==> src/rtl/sdi_mode_ce_gen_if.sv <==
// Control/status bundle for the SDI per-mode clock-enable generator.
// The master side requests modes and the slave side reports the running rate.
interface sdi_mode_ce_gen_if #(
    parameter int CNT_W = 16
) ();
    logic             en;
    logic             mode_req;
    logic [2:0]       mode_in;
    logic             frac_in;
    logic             ce;
    logic [CNT_W-1:0] ce_cnt;
    logic [2:0]       mode_cur;
    logic             frac_cur;
    logic             mode_ack;
    logic             busy;

    modport master (
        output en, mode_req, mode_in, frac_in,
        input  ce, ce_cnt, mode_cur, frac_cur, mode_ack, busy
    );

    modport slave (
        input  en, mode_req, mode_in, frac_in,
        output ce, ce_cnt, mode_cur, frac_cur, mode_ack, busy
    );
endinterface

==> src/rtl/sdi_mode_ce_gen.sv <==
// Per-mode SDI sample clock-enable generator.
// A fractional N/D accumulator running on one reference clock produces the
// 74.25/148.5/297 MHz sample rates (integer or /1.001).
// A mode request is applied only at a ce boundary, so ce never glitches.
module sdi_mode_ce_gen #(
    parameter int unsigned STEP_UNIT = 1000,
    parameter int unsigned DEN_INT   = 4000,
    parameter int unsigned DEN_FRAC  = 4004,
    parameter int          ACC_W     = 13,
    parameter int          CNT_W     = 16,
    parameter logic [2:0]  MODE_RST  = 3'b000
) (
    input  logic              clk,
    input  logic              rst_n,
    sdi_mode_ce_gen_if.slave  bus
);

    typedef enum logic [1:0] {
        ST_IDLE = 2'd0,
        ST_RUN  = 2'd1,
        ST_PEND = 2'd2
    } state_t;

    // Accumulator increment for a mode: HD is the 1x rate, 12G is 4x,
    // and every other code (12G_1 included) runs in the 148.5 class.
    function automatic logic [ACC_W:0] step_of(input logic [2:0] mode);
        logic [ACC_W:0] unit_v;
        unit_v = STEP_UNIT[ACC_W:0];
        case (mode)
            3'b000:  step_of = unit_v;
            3'b101:  step_of = unit_v << 2;
            default: step_of = unit_v << 1;
        endcase
    endfunction

    state_t           state_r,    state_nx;
    logic [ACC_W-1:0] acc_r,      acc_nx;
    logic             ce_r,       ce_nx;
    logic [CNT_W-1:0] cnt_r,      cnt_nx;
    logic [2:0]       mode_r,     mode_nx;
    logic             frac_r,     frac_nx;
    logic [2:0]       pmode_r,    pmode_nx;
    logic             pfrac_r,    pfrac_nx;
    logic             ack_r,      ack_nx;
    logic             busy_r,     busy_nx;

    logic [ACC_W:0]   step_s;
    logic [ACC_W:0]   den_s;
    logic [ACC_W:0]   sum_s;
    logic [ACC_W:0]   diff_s;
    logic             wrap_s;

    // Accumulator arithmetic for the rate currently in force.
    always_comb begin
        step_s = step_of(mode_r);
        if (frac_r) begin
            den_s = DEN_FRAC[ACC_W:0];
        end else begin
            den_s = DEN_INT[ACC_W:0];
        end
        sum_s  = {1'b0, acc_r} + step_s;
        diff_s = sum_s - den_s;
        wrap_s = (sum_s >= den_s);
    end

    // Next-state, accumulator and mode-switch decisions.
    always_comb begin
        state_nx = state_r;
        acc_nx   = acc_r;
        ce_nx    = 1'b0;
        cnt_nx   = cnt_r;
        mode_nx  = mode_r;
        frac_nx  = frac_r;
        pmode_nx = pmode_r;
        pfrac_nx = pfrac_r;
        ack_nx   = 1'b0;

        if (!bus.en) begin
            // Stopped: clear the phase; any request (new or pending) lands now.
            state_nx = ST_IDLE;
            acc_nx   = {ACC_W{1'b0}};
            if (bus.mode_req) begin
                mode_nx = bus.mode_in;
                frac_nx = bus.frac_in;
                ack_nx  = 1'b1;
            end else if (state_r == ST_PEND) begin
                mode_nx = pmode_r;
                frac_nx = pfrac_r;
                ack_nx  = 1'b1;
            end else begin
                ack_nx  = 1'b0;
            end
        end else begin
            if (wrap_s) begin
                acc_nx = diff_s[ACC_W-1:0];
                ce_nx  = 1'b1;
                cnt_nx = cnt_r + {{(CNT_W-1){1'b0}}, 1'b1};
            end else begin
                acc_nx = sum_s[ACC_W-1:0];
                ce_nx  = 1'b0;
            end

            case (state_r)
                ST_IDLE: begin
                    state_nx = ST_RUN;
                    if (bus.mode_req) begin
                        mode_nx = bus.mode_in;
                        frac_nx = bus.frac_in;
                        ack_nx  = 1'b1;
                    end else begin
                        ack_nx  = 1'b0;
                    end
                end
                ST_RUN: begin
                    if (bus.mode_req) begin
                        pmode_nx = bus.mode_in;
                        pfrac_nx = bus.frac_in;
                        state_nx = ST_PEND;
                    end else begin
                        state_nx = ST_RUN;
                    end
                end
                ST_PEND: begin
                    if (wrap_s) begin
                        // Switch on the ce boundary; the remainder is dropped
                        // so the new rate starts from a clean phase.
                        if (bus.mode_req) begin
                            mode_nx = bus.mode_in;
                            frac_nx = bus.frac_in;
                        end else begin
                            mode_nx = pmode_r;
                            frac_nx = pfrac_r;
                        end
                        acc_nx   = {ACC_W{1'b0}};
                        ack_nx   = 1'b1;
                        state_nx = ST_RUN;
                    end else if (bus.mode_req) begin
                        pmode_nx = bus.mode_in;
                        pfrac_nx = bus.frac_in;
                    end else begin
                        state_nx = ST_PEND;
                    end
                end
                default: begin
                    state_nx = ST_IDLE;
                    acc_nx   = {ACC_W{1'b0}};
                    ce_nx    = 1'b0;
                    cnt_nx   = cnt_r;
                end
            endcase
        end

        busy_nx = (state_nx == ST_PEND);
    end

    // State and output registers.
    always_ff @(posedge clk or negedge rst_n) begin
        if (!rst_n) begin
            state_r <= ST_IDLE;
            acc_r   <= {ACC_W{1'b0}};
            ce_r    <= 1'b0;
            cnt_r   <= {CNT_W{1'b0}};
            mode_r  <= MODE_RST;
            frac_r  <= 1'b0;
            pmode_r <= MODE_RST;
            pfrac_r <= 1'b0;
            ack_r   <= 1'b0;
            busy_r  <= 1'b0;
        end else begin
            state_r <= state_nx;
            acc_r   <= acc_nx;
            ce_r    <= ce_nx;
            cnt_r   <= cnt_nx;
            mode_r  <= mode_nx;
            frac_r  <= frac_nx;
            pmode_r <= pmode_nx;
            pfrac_r <= pfrac_nx;
            ack_r   <= ack_nx;
            busy_r  <= busy_nx;
        end
    end

    assign bus.ce       = ce_r;
    assign bus.ce_cnt   = cnt_r;
    assign bus.mode_cur = mode_r;
    assign bus.frac_cur = frac_r;
    assign bus.mode_ack = ack_r;
    assign bus.busy     = busy_r;

endmodule

==> src/flat_wrapper.sv <==
// flat-port wrapper written by rule: the top's interface ports become plain ports
module sdi_mode_ce_gen_flat 
#(
    parameter int unsigned STEP_UNIT = 1000,
    parameter int unsigned DEN_INT   = 4000,
    parameter int unsigned DEN_FRAC  = 4004,
    parameter int          ACC_W     = 13,
    parameter int          CNT_W     = 16,
    parameter logic [2:0]  MODE_RST  = 3'b000
)
  (clk, rst_n, bus_en, bus_mode_req, bus_mode_in, bus_frac_in, bus_ce, bus_ce_cnt, bus_mode_cur, bus_frac_cur, bus_mode_ack, bus_busy);
  sdi_mode_ce_gen_if #(.CNT_W(CNT_W)) bus_i ();
  input  logic clk;
  input  logic rst_n;
  input wire logic [$bits(bus_i.en)-1:0] bus_en;
  input wire logic [$bits(bus_i.mode_req)-1:0] bus_mode_req;
  input wire logic [$bits(bus_i.mode_in)-1:0] bus_mode_in;
  input wire logic [$bits(bus_i.frac_in)-1:0] bus_frac_in;
  output wire logic [$bits(bus_i.ce)-1:0] bus_ce;
  output wire logic [$bits(bus_i.ce_cnt)-1:0] bus_ce_cnt;
  output wire logic [$bits(bus_i.mode_cur)-1:0] bus_mode_cur;
  output wire logic [$bits(bus_i.frac_cur)-1:0] bus_frac_cur;
  output wire logic [$bits(bus_i.mode_ack)-1:0] bus_mode_ack;
  output wire logic [$bits(bus_i.busy)-1:0] bus_busy;
  assign bus_i.en = bus_en;
  assign bus_i.mode_req = bus_mode_req;
  assign bus_i.mode_in = bus_mode_in;
  assign bus_i.frac_in = bus_frac_in;
  assign bus_ce = bus_i.ce;
  assign bus_ce_cnt = bus_i.ce_cnt;
  assign bus_mode_cur = bus_i.mode_cur;
  assign bus_frac_cur = bus_i.frac_cur;
  assign bus_mode_ack = bus_i.mode_ack;
  assign bus_busy = bus_i.busy;
  sdi_mode_ce_gen #(.STEP_UNIT(STEP_UNIT), .DEN_INT(DEN_INT), .DEN_FRAC(DEN_FRAC), .ACC_W(ACC_W), .CNT_W(CNT_W), .MODE_RST(MODE_RST)) u_core (.clk(clk), .rst_n(rst_n), .bus(bus_i));
endmodule
==> config.mk <==
export PLATFORM = ihp-sg13g2
export DESIGN_NAME = sdi_mode_ce_gen_flat
export DESIGN_NICKNAME = d
export VERILOG_FILES = /design/src/rtl/sdi_mode_ce_gen_if.sv /design/src/rtl/sdi_mode_ce_gen.sv /design/src/flat_wrapper.sv
export SDC_FILE = /design/constraint.sdc
export NUM_CORES = 1
export LEC_CHECK = 0
export BUFFER_PORTS_ARGS = -buffer_cell sg13g2_buf_2
export CORE_UTILIZATION = 50
export CTS_CLUSTER_SIZE = 4
export DETAILED_ROUTE_END_ITERATION = 6
export PLACE_DENSITY = 0.74
export SLEW_MARGIN = 20
export SYNTH_ARGS = -nofsm -noshare
export SYNTH_HDL_FRONTEND = slang
export SYNTH_SLANG_ARGS = --single-unit
export TNS_END_PERCENT = 30
==> constraint.sdc <==
create_clock -name clk -period 2.6 [get_ports clk]
set_input_delay 0.13 -clock clk [delete_from_list [all_inputs] [get_ports clk]]
set_output_delay 0.13 -clock clk [all_outputs]
set_load 0.02 [all_outputs]
==> ihp-sg13g2_excerpts/config.mk <==
# Excerpt of ihp-sg13g2/config.mk
# The design's config.mk overrides what is set with ?=.
export DONT_USE_CELLS += \
sg13g2_lgcp_1 \
sg13g2_sighold \
sg13g2_slgcp_1 \
sg13g2_dfrbp_2
export MIN_ROUTING_LAYER    ?= Metal2
export MAX_ROUTING_LAYER    ?= Metal5
==> ihp-sg13g2_excerpts/tech.lef <==
# Excerpt of ihp-sg13g2/lef/sg13g2_tech.lef
LAYER Metal1
  TYPE ROUTING ;
  DIRECTION HORIZONTAL ;
  PITCH 0.42 ;
  WIDTH 0.16 ;
END Metal1
LAYER Metal2
  TYPE ROUTING ;
  DIRECTION VERTICAL ;
  PITCH 0.48 ;
  WIDTH 0.20 ;
END Metal2
LAYER Metal3
  TYPE ROUTING ;
  DIRECTION HORIZONTAL ;
  PITCH 0.42 ;
  WIDTH 0.20 ;
END Metal3
LAYER Metal4
  TYPE ROUTING ;
  DIRECTION VERTICAL ;
  PITCH 0.48 ;
  WIDTH 0.20 ;
END Metal4
LAYER Metal5
  TYPE ROUTING ;
  DIRECTION HORIZONTAL ;
  PITCH 0.42 ;
  WIDTH 0.20 ;
END Metal5
# Excerpt of ihp-sg13g2/lef/sg13g2_stdcell.lef
SITE CoreSite
  CLASS CORE ;
  SIZE 0.48 BY 3.78 ;
END CoreSite
==> ihp-sg13g2_excerpts/setRC.tcl <==
# Excerpt of ihp-sg13g2/setRC.tcl
# Resistance in kohm and capacitance in pF, per um of wire. Final timing uses extracted values instead.
set_layer_rc -layer Metal2 -resistance 2.53519E-03 -capacitance 1.69121E-04
set_layer_rc -layer Metal3 -resistance 1.54329E-03 -capacitance 1.82832E-04
set_layer_rc -layer Metal4 -resistance 6.31424E-04 -capacitance 1.66454E-04
set_layer_rc -layer Metal5 -resistance 6.84051E-04 -capacitance 8.57431E-05
set_wire_rc -signal -resistance 2.07259E-03 -capacitance 1.73072E-04
set_wire_rc -clock -resistance 2.48603E-03 -capacitance 1.44812E-04
==> ihp-sg13g2_excerpts/cells.lib <==
/* Excerpt of the cell library that the flow read, with its values unchanged. It holds, for a
   selection of cell families, the type with the most total area after synthesis (run 1). Some cells
   of the worst setup path after layout (run 1) are included. Some of that path's arcs have their
   delay table, in full. Where several tables fit an arc's edges, the slowest sets its delay; tables
   that set no delay on this path are left out. Other cells, attributes and tables are omitted. */
/* ihp-sg13g2/lib/sg13g2_stdcell_typ_1p20V_25C.lib */
library (sg13g2_stdcell_typ_1p20V_25C) {
  delay_model : table_lookup;
  capacitive_load_unit (1,pf);
  leakage_power_unit : "1pW";
  time_unit : "1ns";
  voltage_unit : "1V";
  input_threshold_pct_fall : 50;
  input_threshold_pct_rise : 50;
  nom_temperature : 25;
  nom_voltage : 1.2;
  output_threshold_pct_fall : 50;
  output_threshold_pct_rise : 50;
  slew_lower_threshold_pct_fall : 20;
  slew_lower_threshold_pct_rise : 20;
  slew_upper_threshold_pct_fall : 80;
  slew_upper_threshold_pct_rise : 80;
  operating_conditions (sg13g2_stdcell_typ_1p20V_25C) {
    process : 1;
    temperature : 25;
    voltage : 1.2;
  }
  lu_table_template (TIMING_DELAY_7x7ds1) {
    variable_1 : input_net_transition;
    variable_2 : total_output_net_capacitance;
  }
  cell (sg13g2_a221oi_1) {
    area : 14.5152;
    pin (Y) {
      direction : "output";
      function : "!((A1*A2)+(B1*B2)+C1)";
      timing () {
        related_pin : "B1";
        timing_sense : negative_unate;
        timing_type : combinational;
        when : "(A1 * !A2 * B2 * !C1)";
        cell_rise (TIMING_DELAY_7x7ds1) {
          index_1 ("0.0186, 0.0966, 0.174, 0.3294, 0.6408, 1.263, 2.5074");
          index_2 ("0.001, 0.0234, 0.039, 0.0648, 0.108, 0.18, 0.3");
          values ( \
            "0.0954356, 0.296232, 0.433787, 0.660945, 1.04095, 1.67418, 2.72955", \
            "0.122105, 0.32595, 0.464102, 0.691878, 1.0722, 1.70558, 2.76193", \
            "0.141586, 0.351917, 0.490416, 0.718543, 1.0994, 1.73289, 2.78956", \
            "0.169938, 0.40228, 0.54362, 0.772564, 1.15366, 1.78748, 2.84372", \
            "0.207464, 0.48954, 0.64349, 0.881386, 1.26593, 1.90095, 2.95675", \
            "0.254606, 0.618826, 0.801697, 1.06937, 1.4767, 2.12261, 3.17955", \
            "0.323366, 0.80188, 1.03714, 1.36095, 1.83484, 2.5348, 3.6255" \
          );
        }
      }
    }
    pin (A1) {
      direction : "input";
      capacitance : 0.00296655;
    }
    pin (A2) {
      direction : "input";
      capacitance : 0.00300247;
    }
    pin (B1) {
      direction : "input";
      capacitance : 0.00292453;
    }
    pin (B2) {
      direction : "input";
      capacitance : 0.00302059;
    }
    pin (C1) {
      direction : "input";
      capacitance : 0.0028559;
    }
  }
  cell (sg13g2_dfrbpq_1) {
    area : 48.9888;
    cell_leakage_power : 510.516;
    pin (Q) {
      direction : "output";
      function : "IQ";
    }
    pin (CLK) {
      direction : "input";
      capacitance : 0.00276968;
    }
    pin (D) {
      direction : "input";
      capacitance : 0.00141962;
    }
    pin (RESET_B) {
      direction : "input";
      capacitance : 0.00508666;
    }
    ff (IQ,IQN) {
      clear : "RESET_B'";
      clocked_on : "CLK";
      next_state : "D";
    }
  }
  cell (sg13g2_mux2_1) {
    area : 18.144;
    cell_leakage_power : 246.339;
    pin (X) {
      direction : "output";
      function : "(!S*A0)+(S*A1)";
    }
    pin (A0) {
      direction : "input";
      capacitance : 0.00278055;
    }
    pin (A1) {
      direction : "input";
      capacitance : 0.00288461;
    }
    pin (S) {
      direction : "input";
      capacitance : 0.00505031;
    }
  }
  cell (sg13g2_nor3_1) {
    area : 9.072;
    cell_leakage_power : 95.0841;
    pin (Y) {
      direction : "output";
      function : "!(A+B+C)";
    }
    pin (A) {
      direction : "input";
      capacitance : 0.00301098;
    }
    pin (B) {
      direction : "input";
      capacitance : 0.00302226;
    }
    pin (C) {
      direction : "input";
      capacitance : 0.00289876;
    }
  }
  cell (sg13g2_nor3_2) {
    area : 16.3296;
    pin (Y) {
      direction : "output";
      function : "!(A+B+C)";
      timing () {
        related_pin : "C";
        timing_sense : negative_unate;
        timing_type : combinational;
        cell_fall (TIMING_DELAY_7x7ds1) {
          index_1 ("0.0186, 0.0966, 0.174, 0.3294, 0.6408, 1.263, 2.5074");
          index_2 ("0.001, 0.0468, 0.078, 0.1296, 0.216, 0.36, 0.6");
          values ( \
            "0.0219158, 0.0750388, 0.109612, 0.166759, 0.262387, 0.421814, 0.687382", \
            "0.0433905, 0.121461, 0.158881, 0.217158, 0.312757, 0.472176, 0.737876", \
            "0.0543906, 0.156197, 0.200116, 0.263631, 0.361862, 0.52141, 0.786924", \
            "0.0677191, 0.208145, 0.264289, 0.341338, 0.451942, 0.617763, 0.884254", \
            "0.0840272, 0.283749, 0.360884, 0.462441, 0.600295, 0.792951, 1.07718", \
            "0.100625, 0.386853, 0.497984, 0.638178, 0.825801, 1.07197, 1.41163", \
            "0.110892, 0.514108, 0.677646, 0.884244, 1.14497, 1.48558, 1.93061" \
          );
        }
      }
    }
    pin (A) {
      direction : "input";
      capacitance : 0.00575969;
    }
    pin (B) {
      direction : "input";
      capacitance : 0.0057518;
    }
    pin (C) {
      direction : "input";
      capacitance : 0.00557185;
    }
  }
  cell (sg13g2_xnor2_1) {
    area : 14.5152;
    cell_leakage_power : 194.767;
    pin (Y) {
      direction : "output";
      function : "!(A^B)";
      timing () {
        related_pin : "B";
        timing_sense : positive_unate;
        timing_type : combinational;
        when : "A";
        cell_rise (TIMING_DELAY_7x7ds1) {
          index_1 ("0.0186, 0.0966, 0.174, 0.3294, 0.6408, 1.263, 2.5074");
          index_2 ("0.001, 0.0234, 0.039, 0.0648, 0.108, 0.18, 0.3");
          values ( \
            "0.0680719, 0.134896, 0.177704, 0.248856, 0.36832, 0.567506, 0.899342", \
            "0.100331, 0.168662, 0.211868, 0.283028, 0.402285, 0.601294, 0.933372", \
            "0.121679, 0.190904, 0.234317, 0.305513, 0.424818, 0.623668, 0.955764", \
            "0.151833, 0.223555, 0.266759, 0.337825, 0.457747, 0.656362, 0.988317", \
            "0.193827, 0.272249, 0.315637, 0.386263, 0.505466, 0.704191, 1.03646", \
            "0.248798, 0.339586, 0.384086, 0.45566, 0.573466, 0.77121, 1.1025", \
            "0.320612, 0.432492, 0.480335, 0.552726, 0.672576, 0.87284, 1.20327" \
          );
        }
      }
    }
    pin (A) {
      direction : "input";
      capacitance : 0.00562179;
    }
    pin (B) {
      direction : "input";
      capacitance : 0.00508831;
    }
  }
}
**Use of the excerpt's cells after synthesis (run 1)**

Cells by type:

| cell | count | total area (um2) |
|---|---|---|
| dfrbpq_1 | 39 | 1910.6 |
| xnor2_1 | 19 | 275.8 |
| nor3_1 | 28 | 254.0 |
| mux2_1 | 12 | 217.7 |
| a221oi_1 | 4 | 58.1 |
| nor3_2 | 2 | 32.7 |
| other types (24) | 202 | 1807.0 |
| total | 306 | 4555.8 |

**Worst setup path after layout (run 1), arc by arc**

With extracted wires. A load is pins plus wire; the timer also models wire resistance, so a delay can differ from the table's value at that load.

- Kind: flip-flop to flip-flop
- Clock arrival at the launching flip-flop: 0.2273 ns

Arc by arc:

| cell | arc | edges | input wire delay (ns) | slew at the input (ns) | load (pF) | arc delay (ns) |
|---|---|---|---|---|---|---|
| dfrbpq_1 | CLK to Q | rise to fall | 0.0000 | 0.0427 | 0.0188 | 0.2095 |
| buf_1 | A to X | fall to fall | 0.0002 | 0.0655 | 0.0302 | 0.1435 |
| nor2_1 | A to Y | fall to rise | 0.0004 | 0.0994 | 0.0083 | 0.1116 |
| a22oi_1 | B1 to Y | rise to fall | 0.0000 | 0.0939 | 0.0098 | 0.1052 |
| nor2_1 | B to Y | fall to rise | 0.0001 | 0.0946 | 0.0237 | 0.2041 |
| or2_1 | B to X | rise to rise | 0.0002 | 0.2084 | 0.0085 | 0.1371 |
| nand4_1 | C to Y | rise to fall | 0.0001 | 0.0504 | 0.0083 | 0.1478 |
| a221oi_1 | B1 to Y | fall to rise | 0.0000 | 0.1367 | 0.0322 | 0.4172 |
| nor3_2 | C to Y | rise to fall | 0.0005 | 0.4516 | 0.0161 | 0.1279 |
| buf_1 | A to X | fall to fall | 0.0002 | 0.0997 | 0.0258 | 0.1481 |
| buf_1 | A to X | fall to fall | 0.0003 | 0.0862 | 0.0198 | 0.1284 |
| nor4_1 | B to Y | fall to rise | 0.0002 | 0.0703 | 0.0057 | 0.1834 |
| xnor2_1 | B to Y | rise to rise | 0.0000 | 0.1621 | 0.0021 | 0.1217 |

- Arrival time: 2.4151 ns
- Required time: 2.6988 ns
- Path slack: 0.2837 ns

==> results of run 1 <==
stage by stage:
step / std cells / hold slack [ns] / setup slack [ns] / util [%] / power, W
global placement: 348 / 0.269 / 0.374 / 56.8 / 0.00219
global route: 358 / 0.109 / 0.0273 / 58.4 / 0.00267
CTS: 358 / 0.116 / 0.321 / 58.4 / 0.00249
detailed placement: 348 / 0.270 / 0.343 / 56.8 / 0.00222
floorplan: 306 / 0.227 / 0.778 / - / 0.00194
finish: 358 / 0.125 / 0.284 / 58.4 / 0.00248
layer usage:
| metal | global-route usage (%) | part of all wire, % | wire [µm] | vias up |
|---|---|---|---|---|
| Metal4 | 0.137 | 4.2 | 352 | 4 |
| Metal3 | 11.7 | 45 | 3810 | 68 |
| Metal1 | - | - | - | 1198 |
| Metal2 | 17.3 | 50 | 4240 | 1058 |
| Metal5 | 0 | 0.52 | 44 | - |
sequential cells by signal, indices dropped and copies added, names as in the netlist:
signal / count
u_core.state_r: 1
u_core.pfrac_r: 1
u_core.bus.ce_cnt: 16
u_core.bus.frac_cur: 1
u_core.bus.ce: 1
u_core.bus.busy: 1
u_core.bus.mode_cur: 3
u_core.bus.mode_ack: 1
u_core.pmode_r: 3
u_core.acc_r: 11
cell families after synthesis:
| family | after synthesis |
|---|---|
| xor+xnor | 26 |
| mux | 12 |
| simple gates | 144 |
| flops | 39 |
| compound gates | 52 |
| buf+inv | 33 |
worst paths after layout:
path	start	endpoint	slack [ns]
worst max-delay path	u_core.bus.mode_cur[0]$_DFFE_PN0P_	u_core.bus.ce_cnt[7]$_DFFE_PN0P_	0.28
worst min-delay path	rst_n	u_core.bus.ce_cnt[0]$_DFFE_PN0P_	0.13
worst max register to register	u_core.bus.mode_cur[0]$_DFFE_PN0P_	u_core.bus.ce_cnt[7]$_DFFE_PN0P_	0.28
worst min register to register	u_core.bus.ce_cnt[15]$_DFFE_PN0P_	u_core.bus.ce_cnt[15]$_DFFE_PN0P_	0.28
max in group asynchronous	rst_n	u_core.bus.mode_cur[1]$_DFFE_PN0P_	1.72
min in group clk	bus_en	u_core.acc_r[11]$_DFF_PN0_	0.15
synthesized netlist by cell type (all sizes together):
cell type   n
nand2      17
dfrbpq     39
nor4       10
nor3       30
xor2        7
and4        2
or2        11
nand4       3
inv        20
a21oi      19
mux2       12
or4         3
or3         5
and2        4
nor2b       6
a21o        3
nand2b      4
nand3      12
a22oi       5
xnor2      19
o21ai      21
a221oi      4
nand3b      3
buf        13
nor2       33
and3        1
power groups by stage:
| stage | Clock, W | Combinational (W) | Sequential [W] |
|---|---|---|---|
| after detailed placement | 0 | 0.00110 | 0.00112 |
| after global placement | 0 | 0.00108 | 0.00112 |
| final | 0.000266 | 0.00111 | 0.00111 |
| after global routing | 0.000298 | 0.00124 | 0.00113 |
| after floorplan | 0 | 0.000810 | 0.00113 |
| after CTS | 0.000274 | 0.00111 | 0.00111 |
area by class of cell:
cell class	count	area [µm²]	area share, %
clock buffers	9	131	2.59
clock inverters	1	5.44	0.108
inverters	20	109	2.16
multi-input cells	234	2430	48.2
flip-flops and latches	39	1910	37.9
repair buffers	55	454	9.01
worst reg2reg max path, stage delays in order (launching register included):
cell             delay, ns
sg13g2_dfrbpq_1       0.21
sg13g2_buf_1          0.14
sg13g2_nor2_1         0.11
sg13g2_a22oi_1        0.11
sg13g2_nor2_1         0.20
sg13g2_or2_1          0.14
sg13g2_nand4_1        0.15
sg13g2_a221oi_1       0.42
sg13g2_nor3_2         0.13
sg13g2_buf_1          0.15
sg13g2_buf_1          0.13
sg13g2_nor4_1         0.18
sg13g2_xnor2_1        0.12
==> results.md, run 1 <==
| Item | This run |
|:---|:---|
| Status | complete, no violations |
| Most used cells in the layout excluding fill and tap cells | sg13g2_dfrbpq_1 (39), sg13g2_nor2_1 (33), sg13g2_buf_2 (30), sg13g2_nor3_1 (28), sg13g2_buf_1 (25) |
| Maximum level of the CTS H-tree | 3 |
| Total core area | 8620 µm² |
| Fmax | 0.432 GHz |
| Avg Vias per Cell | 6.50 |
| Internal power | 0.00159 W |
| Ranking of synthesized cells by area | sg13g2_dfrbpq_1 (42%), sg13g2_xnor2_1 (6.1%), sg13g2_nor3_1 (5.6%), sg13g2_nor2_1 (5.3%), sg13g2_mux2_1 (4.8%) |
| I/O pins | 31 |
| Area of the die | 17000 µm² |
| Max_cap viols | 0 |
| Vert. Die Dim | 130 µm |
| Critical Path Fanout Max | 7 |
| Total cell area at the placement stage | 4900 µm² |
| Drc violations | 0 |
| Kind of path behind the tightest hold check | input pin to async pin |
| Post-cts hold buffer count | 0 |
| Cells traversed along the worst timing path | buf_1 -> nor2_1 -> a22oi_1 -> nor2_1 -> or2_1 -> nand4_1 -> a221oi_1 -> nor3_2 -> buf_1 -> buf_1 -> nor4_1 -> xnor2_1 |
| Number of nets in the layout | 367 |
| Starting Density | 52.8% |
| Register share of total power | 44.6% |
| Synthesized instance count | 306 |
| Category of the worst setup path capture point | flop |
| Cts bufs inserted | 9 |
| Buffers on Ports | 30 |
| Max-slew violations | 0 |
| Sw power | 0.000890 W |
| Final-report setup violation count | 0 |
| HPWL after detailed placement | 6500 µm |
| Dominant combinational cell family by area after synthesis | simple AND/OR/NAND/NOR gates |
| Leak pwr | 245 nW |
| Crit path launch type | flop |
| Pwr per Cell Area | 493 nW/µm² |
| WP depth | 12 |
| Path type of the worst setup path | flop to flop |
| Most frequent cell on the critical path | sg13g2_buf_1 |
| Setup repair after global routing missed its margin | false |
| Worst voltage drop across the vdd grid | 3.94 mV |
| Synthesized-area fraction occupied by ao, oa, aoi and oai cells | 11.4% |
| Basic-gate share of the synthesized area counting and, or, nand and nor cells | 28.8% |
| Die width | 130 µm |
| Actual transition at the worst max-transition pin | 0.459 ns |
| Clock latency on the worst-skew pair | 0.23 ns |
| Proportion of power drawn by combinational gates | 44.7% |
| Largest net degree at the start of global routing | 9 |
| Post-Synthesis Net Count | 314 |
| Number of max-fanout violations in the final report | 0 |
| Clock transition at the registers of the reported paths | 0.04 ns |
| CTS tree | built |
| Cell with the biggest individual delay on the critical path | sg13g2_a221oi_1 |
| Filler cells | 473 |
| Number of buffers added for setup after CTS | 0 |
| Slowest Stage Delay on Critical Path | 0.42 ns |
| Antenna diodes | 0 |
| Number of clock sinks | 39 |
| Yosys Warn Count | 1 |
| Period minus WS final | 2.32 ns |
| Initial antenna violation count | 0 |
| Ratio of final minimum period to clock period | 89.1% |
| Most common cell after layout, fill and taps aside | sg13g2_dfrbpq_1 |
| Layout cell share with drive strength beyond 1 | 11.7% |
| Number of buffers and inverters on the critical path | 3 |
| Worst EP required | 2.70 ns |
| Total non-filler cell area in the finished layout | 5040 µm² |
| Count of different cell masters after synthesis | 30 |
| Routed wire length per instance | 23.6 µm |
| Synthesis-to-layout area growth | 10.6% |
| Synth Register Bits | 39 |
| Cell type group with the largest total delay on the critical path | simple AND/OR/NAND/NOR gates |
| Max clock buf depth | 2 |
| Count of inserted tapcells | 0 |
| Global-route total usage across every layer | 7.11% |
| Row count | 24 |
| Max Clock Skew | 0.00505 ns |
| Initial DRT Pass Iterations | 4 |
| Total length of routed wires | 8440 µm |
| Root Buffer Master | sg13g2_buf_4 |
| Hold violation count in the final report | 0 |
| Cell taking the most area after synthesis | sg13g2_dfrbpq_1 |
| Via count of the first global-routing pass | 2369 |
| ANT nets after route | 0 |
| Xor-xnor portion of the synthesized cell area | 8.28% |
| Final-layout setup total negative slack | 0 ns |
| Post-Syn Area per Cell | 14.9 µm² |
| Logic depth of the worst register-to-register path | 12 |
| Global-route wire length before repair | 14000 µm |
| Share of cell area taken by muxes after synthesis | 4.78% |
| Area fraction of the dominant cell type after synthesis | 41.9% |
| Routability-driven placement congestion ratio | 0.487 |
| Vias after detailed routing | 2328 |
| Clock group share of total power | 10.7% |
| Post-cts gate resize count | 0 |
| GR Overflow Total | 0 |
| Register area share after synthesis | 41.9% |
| Iter 0 DRT Violations | 153 |
| Cell Area, Synth | 4560 µm² |
| Switching fraction of total power | 35.9% |
| Arrival time at the worst endpoint | 2.42 ns |
| Slew Limit Headroom | 81.7% |
Power figures use the tool's default switching activity.
==> inputs of run 2 (changes only) <==
--- a/config.mk
+++ b/config.mk
@@ -7,8 +7,10 @@
 export LEC_CHECK = 0
 export BUFFER_PORTS_ARGS = -buffer_cell sg13g2_buf_2
 export CORE_UTILIZATION = 50
+export CTS_BUF_LIST = sg13g2_buf_8
 export CTS_CLUSTER_SIZE = 4
 export DETAILED_ROUTE_END_ITERATION = 6
+export MAX_ROUTING_LAYER = Metal4
 export PLACE_DENSITY = 0.74
 export SLEW_MARGIN = 20
 export SYNTH_ARGS = -nofsm -noshare
==> results.md, run 2 (synthesized netlist as in run 1, its figures left out) <==
| Item | This run |
|:---|:---|
| Worst voltage drop across the vdd grid | 3.98 mV |
| Leak pwr | 243 nW |
| Final-report setup violation count | 0 |
| Routed wire length per instance | 23.5 µm |
| Arrival time at the worst endpoint | 2.34 ns |
| Sw power | 0.000915 W |
| Max-slew violations | 0 |
| Root Buffer Master | sg13g2_buf_8 |
| Global-route total usage across every layer | 9.81% |
| Layout cell share with drive strength beyond 1 | 11.7% |
| Cts bufs inserted | 9 |
| Max Clock Skew | 0.00317 ns |
| Drc violations | 0 |
| Switching fraction of total power | 34.7% |
| Total length of routed wires | 8400 µm |
| Final cell count without fillers | 358 |
| Setup ws final | 0.300 ns |
| Path type of the worst setup path | flop to flop |
| Number of clock sinks | 39 |
| Logic depth of the worst register-to-register path | 12 |
| Starting Density | 52.8% |
| DP Cell Count | 348 |
| Initial antenna violation count | 0 |
| I/O pins | 31 |
| Beginning of the worst register-to-register path | u_core.bus.mode_cur[0]$_DFFE_PN0P_ |
| Area of the die | 17000 µm² |
| Pwr per Cell Area | 515 nW/µm² |
| Clock transition at the registers of the reported paths | 0.03 ns |
| Post-cts hold buffer count | 0 |
| GR Overflow Total | 0 |
| Ratio of final minimum period to clock period | 88.5% |
| Most used cells in the layout excluding fill and tap cells | sg13g2_dfrbpq_1 (39), sg13g2_nor2_1 (33), sg13g2_buf_2 (30), sg13g2_nor3_1 (28), sg13g2_buf_1 (25) |
| Internal power | 0.00172 W |
| Clock group share of total power | 15.7% |
| Max_cap viols | 0 |
| Category of the worst setup path capture point | flop |
| Number of max-fanout violations in the final report | 0 |
| Setup repair after global routing missed its margin | false |
| Final-layout setup total negative slack | 0 ns |
| Crit path launch type | flop |
| Setup slack of the most critical reg-to-reg path | 0.30 ns |
| Number of nets in the layout | 367 |
| Actual transition at the worst max-transition pin | 0.505 ns |
| CTS tree | built |
| Clock latency on the worst-skew pair | 0.17 ns |
| Hold violation count in the final report | 0 |
| Initial DRT Pass Iterations | 4 |
| Post-cts gate resize count | 0 |
| Length of routed Metal3 wiring | 3810 µm |
| Kind of path behind the tightest hold check | input pin to async pin |
| Register share of total power | 42.2% |
| Fmax | 0.435 GHz |
| Buffers on Ports | 30 |
| Iter 0 DRT Violations | 144 |
| Number of buffers added for setup after CTS | 0 |
| HPWL after detailed placement | 6500 µm |
| Maximum level of the CTS H-tree | 3 |
| Count of inserted tapcells | 0 |
| Worst EP required | 2.64 ns |
| Synthesis-to-layout area growth | 12.3% |
| Slew Limit Headroom | 79.8% |
| Flip-flop count of the largest register, all copies and words added | 16 |
| Avg Vias per Cell | 6.41 |
| Vias after detailed routing | 2296 |
| Endpoint of the worst register-to-register path | u_core.bus.ce_cnt[7]$_DFFE_PN0P_ |
| Status | complete, no violations |
| Worst hold slack across all endpoints | 0.186 ns |
| Metal4 routed wirelength | 328 µm |
| Total core area | 8620 µm² |
| Antenna diodes | 0 |
| Vert. Die Dim | 130 µm |
| Setup slack after placement | 0.343 ns |
| ANT nets after route | 0 |
| Largest net degree at the start of global routing | 9 |
| Max clock buf depth | 2 |
| Proportion of power drawn by combinational gates | 42.1% |
| Critical Path Fanout Max | 7 |
| Row count | 24 |
| Most common cell after layout, fill and taps aside | sg13g2_dfrbpq_1 |
| Die width | 130 µm |
| Global-route wire length before repair | 14000 µm |
| Routability-driven placement congestion ratio | 0.601 |
| Wl on Metal2 | 4260 µm |
| Final core utilization | 59.4% |
| Period minus WS final | 2.30 ns |
| Via count of the first global-routing pass | 2371 |
run 2: cell types whose count changed in the layout (fill, tap and decap cells not counted):
cell and change:
sg13g2_buf_8 +9, sg13g2_buf_4 -9
run 2: how the worst max path moves through the flow:
stage	start	endpoint	slack, ns	cells past startpoint
2_1_floorplan	u_core.bus.mode_cur[1]$_DFFE_PN0P_	u_core.bus.mode_cur[2]$_DFFE_PN0P_	0.78	12
5_1_grt	u_core.bus.mode_cur[0]$_DFFE_PN0P_	u_core.bus.ce_cnt[7]$_DFFE_PN0P_	0.04	12
4_1_cts	u_core.bus.mode_cur[2]$_DFFE_PN0P_	u_core.acc_r[8]$_DFF_PN0_	0.33	12
6_report	u_core.bus.mode_cur[0]$_DFFE_PN0P_	u_core.bus.ce_cnt[7]$_DFFE_PN0P_	0.30	12
3_3_place_gp	u_core.bus.mode_cur[2]$_DFFE_PN0P_	u_core.acc_r[8]$_DFF_PN0_	0.37	12
3_5_place_dp	u_core.bus.mode_cur[2]$_DFFE_PN0P_	u_core.acc_r[8]$_DFF_PN0_	0.34	12
run 2: worst max-delay path, cell delays in order, from the launching register on:
cell	delay (ns)
sg13g2_dfrbpq_1	0.20
sg13g2_buf_1	0.14
sg13g2_nor2_1	0.11
sg13g2_a22oi_1	0.10
sg13g2_nor2_1	0.20
sg13g2_or2_1	0.14
sg13g2_nand4_1	0.15
sg13g2_a221oi_1	0.42
sg13g2_nor3_2	0.13
sg13g2_buf_1	0.15
sg13g2_buf_1	0.13
sg13g2_nor4_1	0.18
sg13g2_xnor2_1	0.12
run 2: layout make-up:
class                      instances  area, µm²
clock buffer                       9        212
clock inverter                     1       5.44
fill                             468       3500
inverter                          20        109
multi-input combinational        234       2430
sequential                        39       1910
timing repair buffer              55        454
run 2: layer usage:
layer   up-vias  share of wire [%]  GRT usage (%)
Metal1     1195                  -              -
Metal2     1044                 51           17.3
Metal3       57                 45           11.5
Metal4        0                3.9              0
Metal5        -                  0              -
run 2: power by group through the flow:
| stage | Clock (W) | Combinational [W] | Sequential (W) |
|---|---|---|---|
| 2_1_floorplan | 0 | 0.000810 | 0.00113 |
| 3_3_place_gp | 0 | 0.00108 | 0.00112 |
| 3_5_place_dp | 0 | 0.00110 | 0.00112 |
| 4_1_cts | 0.000423 | 0.00111 | 0.00111 |
| 5_1_grt | 0.000447 | 0.00124 | 0.00113 |
| 6_report | 0.000415 | 0.00111 | 0.00111 |
run 2: through the flow:
stage | instance area, µm² | total power [W]
after CTS | 5120 | 0.00264
after global routing | 5120 | 0.00282
final | 5120 | 0.00264
after detailed placement | 4900 | 0.00222
after global placement | 4900 | 0.00219
after floorplan | 4560 | 0.00194
==> inputs of run 3 (changes only) <==
--- a/config.mk
+++ b/config.mk
@@ -10,6 +10,7 @@
 export CTS_BUF_LIST = sg13g2_buf_8
 export CTS_CLUSTER_SIZE = 4
 export DETAILED_ROUTE_END_ITERATION = 6
+export GPL_TIMING_DRIVEN = 0
 export MAX_ROUTING_LAYER = Metal4
 export PLACE_DENSITY = 0.74
 export SLEW_MARGIN = 20
==> results.md, run 3 (synthesized netlist as in run 1, its figures left out) <==
| Item | This run |
|:---|:---|
| Vert. Die Dim | 130 µm |
| Starting Density | 52.8% |
| CTS tree | built |
| Number of clock sinks | 39 |
| Critical Path Fanout Max | 8 |
| Number of nets in the layout | 380 |
| GR Overflow Total | 0 |
| Leak pwr | 235 nW |
| Initial antenna violation count | 0 |
| ANT nets after route | 0 |
| Kind of path behind the tightest hold check | input pin to flop |
| Final cell count without fillers | 371 |
| Metal4 routed wirelength | 293 µm |
| Fmax | 0.424 GHz |
| Worst voltage drop across the vdd grid | 4.92 mV |
| Count of inserted tapcells | 0 |
| Antenna diodes | 0 |
| Final-report setup violation count | 0 |
| Max Clock Skew | 0.00395 ns |
| Most common cell after layout, fill and taps aside | sg13g2_dfrbpq_1 |
| Cells traversed along the worst timing path | buf_1 -> nand2b_1 -> nand3_1 -> a22oi_1 -> buf_1 -> or2_1 -> nand4_1 -> a221oi_1 -> buf_2 -> nor3_2 -> buf_8 -> buf_2 -> buf_1 -> nor3_1 -> xor2_1 |
| Total core area | 8620 µm² |
| Drc violations | 0 |
| Category of the worst setup path capture point | flop |
| Hold violation count in the final report | 0 |
| Length of routed Metal3 wiring | 4160 µm |
| Number of max-fanout violations in the final report | 0 |
| Flip-flop count of the largest register, all copies and words added | 16 |
| Largest net degree at the start of global routing | 9 |
| Path type of the worst setup path | flop to flop |
| Depth of the worst hold-timing path | 3 |
| Iter 0 DRT Violations | 152 |
| Max clock buf depth | 2 |
| Clock latency on the worst-skew pair | 0.17 ns |
| Final core utilization | 60.9% |
| Max_cap viols | 0 |
| DP Cell Count | 354 |
| Via count of the first global-routing pass | 2453 |
| Area of the die | 17000 µm² |
| Root Buffer Master | sg13g2_buf_8 |
| Row count | 24 |
| Actual transition at the worst max-transition pin | 0.506 ns |
| Period minus WS final | 2.36 ns |
| Logic depth of the worst register-to-register path | 15 |
| Worst EP required | 2.64 ns |
| I/O pins | 31 |
| Synthesis-to-layout area growth | 15.2% |
| Max-slew violations | 0 |
| Slew Limit Headroom | 79.8% |
| Global-route wire length before repair | 15000 µm |
| Slowest Stage Delay on Critical Path | 0.21 ns |
| Pwr per Cell Area | 525 nW/µm² |
| Cts bufs inserted | 9 |
| Avg Vias per Cell | 6.43 |
| Layout cell share with drive strength beyond 1 | 13.2% |
| Clock transition at the registers of the reported paths | 0.03 ns |
| Worst hold slack across all endpoints | 0.214 ns |
| Setup ws final | 0.242 ns |
| Status | complete, no violations |
| Most frequent cell on the critical path | sg13g2_buf_1 |
| Wl on Metal2 | 4760 µm |
| Setup slack after placement | 0.117 ns |
| Cell with the biggest individual delay on the critical path | sg13g2_dfrbpq_1 |
| Die width | 130 µm |
| HPWL after detailed placement | 7110 µm |
| Vias after detailed routing | 2384 |
| Ratio of final minimum period to clock period | 90.7% |
| Arrival time at the worst endpoint | 2.39 ns |
| Routability-driven placement congestion ratio | 0.613 |
| Maximum level of the CTS H-tree | 3 |
| Most used cells in the layout excluding fill and tap cells | sg13g2_dfrbpq_1 (39), sg13g2_buf_2 (34), sg13g2_buf_1 (32), sg13g2_nor2_1 (32), sg13g2_nor3_1 (28) |
| Final-layout setup total negative slack | 0 ns |
| Global-route total usage across every layer | 10.7% |
| Total length of routed wires | 9210 µm |
| Initial DRT Pass Iterations | 4 |
| Buffers on Ports | 30 |
| Crit path launch type | flop |
| Routed wire length per instance | 24.8 µm |
-- run 3: cell count changes in the layout (fill, tap and decap cells not counted) --
cell           delta
sg13g2_nor2_2     +1
sg13g2_buf_8      +1
sg13g2_buf_1      +7
sg13g2_buf_4      +1
sg13g2_nor2_1     -1
sg13g2_buf_2      +4
-- run 3: area by class of cell --
class / instances / area, µm²
Timing Repair Buffer: 55 / 470
Clock buffer: 9 / 212
Clock inverter: 1 / 5.44
Sequential cell: 39 / 1910
Inverter: 20 / 109
Fill cell: 469 / 3370
Multi-Input combinational cell: 234 / 2430
Buffer: 13 / 109
-- run 3: final timing paths --
kind | from | endpoint | slack (ns)
max in group asynchronous | rst_n | u_core.bus.frac_cur$_DFFE_PN0P_ | 1.69
setup reg to reg | u_core.bus.mode_cur[1]$_DFFE_PN0P_ | u_core.bus.ce_cnt[2]$_DFFE_PN0P_ | 0.24
hold / removal | bus_en | u_core.acc_r[11]$_DFF_PN0_ | 0.21
hold reg to reg | u_core.bus.ce_cnt[15]$_DFFE_PN0P_ | u_core.bus.ce_cnt[15]$_DFFE_PN0P_ | 0.28
min in group asynchronous | rst_n | u_core.bus.ce_cnt[9]$_DFFE_PN0P_ | 0.39
setup / recovery | u_core.bus.mode_cur[1]$_DFFE_PN0P_ | u_core.bus.ce_cnt[2]$_DFFE_PN0P_ | 0.24
-- run 3: power breakdown --
| group | switching, W | internal (W) | total (W) |
|---|---|---|---|
| clock network | 0.000155 | 0.000255 | 0.000409 |
| logic | 0.000712 | 0.000527 | 0.00124 |
| registers | 0.0000969 | 0.00101 | 0.00111 |
-- run 3: critical path: cells and delay by family (launching register included) --
kind	cells	cell delay, ns
compound gates	2	0.27
xor+xnor	1	0.16
buf+inv	6	0.85
flops	1	0.21
simple gates	6	0.74
-- run 3: through the flow --
step           power [W]  area (µm²)
2_1_floorplan    0.00194        4560
3_3_place_gp     0.00220        4830
3_5_place_dp     0.00227        4960
4_1_cts          0.00269        5180
5_1_grt          0.00294        5250
6_report         0.00276        5250
-- run 3: timing repair --
action / 4_1_cts / 5_1_grt
endpoints found under the setup margin: 0 / 17
hold buffers: 0 / 0
setup buffers: 0 / 7
gates resized for setup: 0 / 1
-- run 3: metal layers --
layer	track usage (%)	vias to the layer above	part of all wire, %
Metal1	-	1226	-
Metal2	19.4	1102	52
Metal3	12.0	56	45
Metal4	0.0822	0	3.2
Metal5	-	-	0
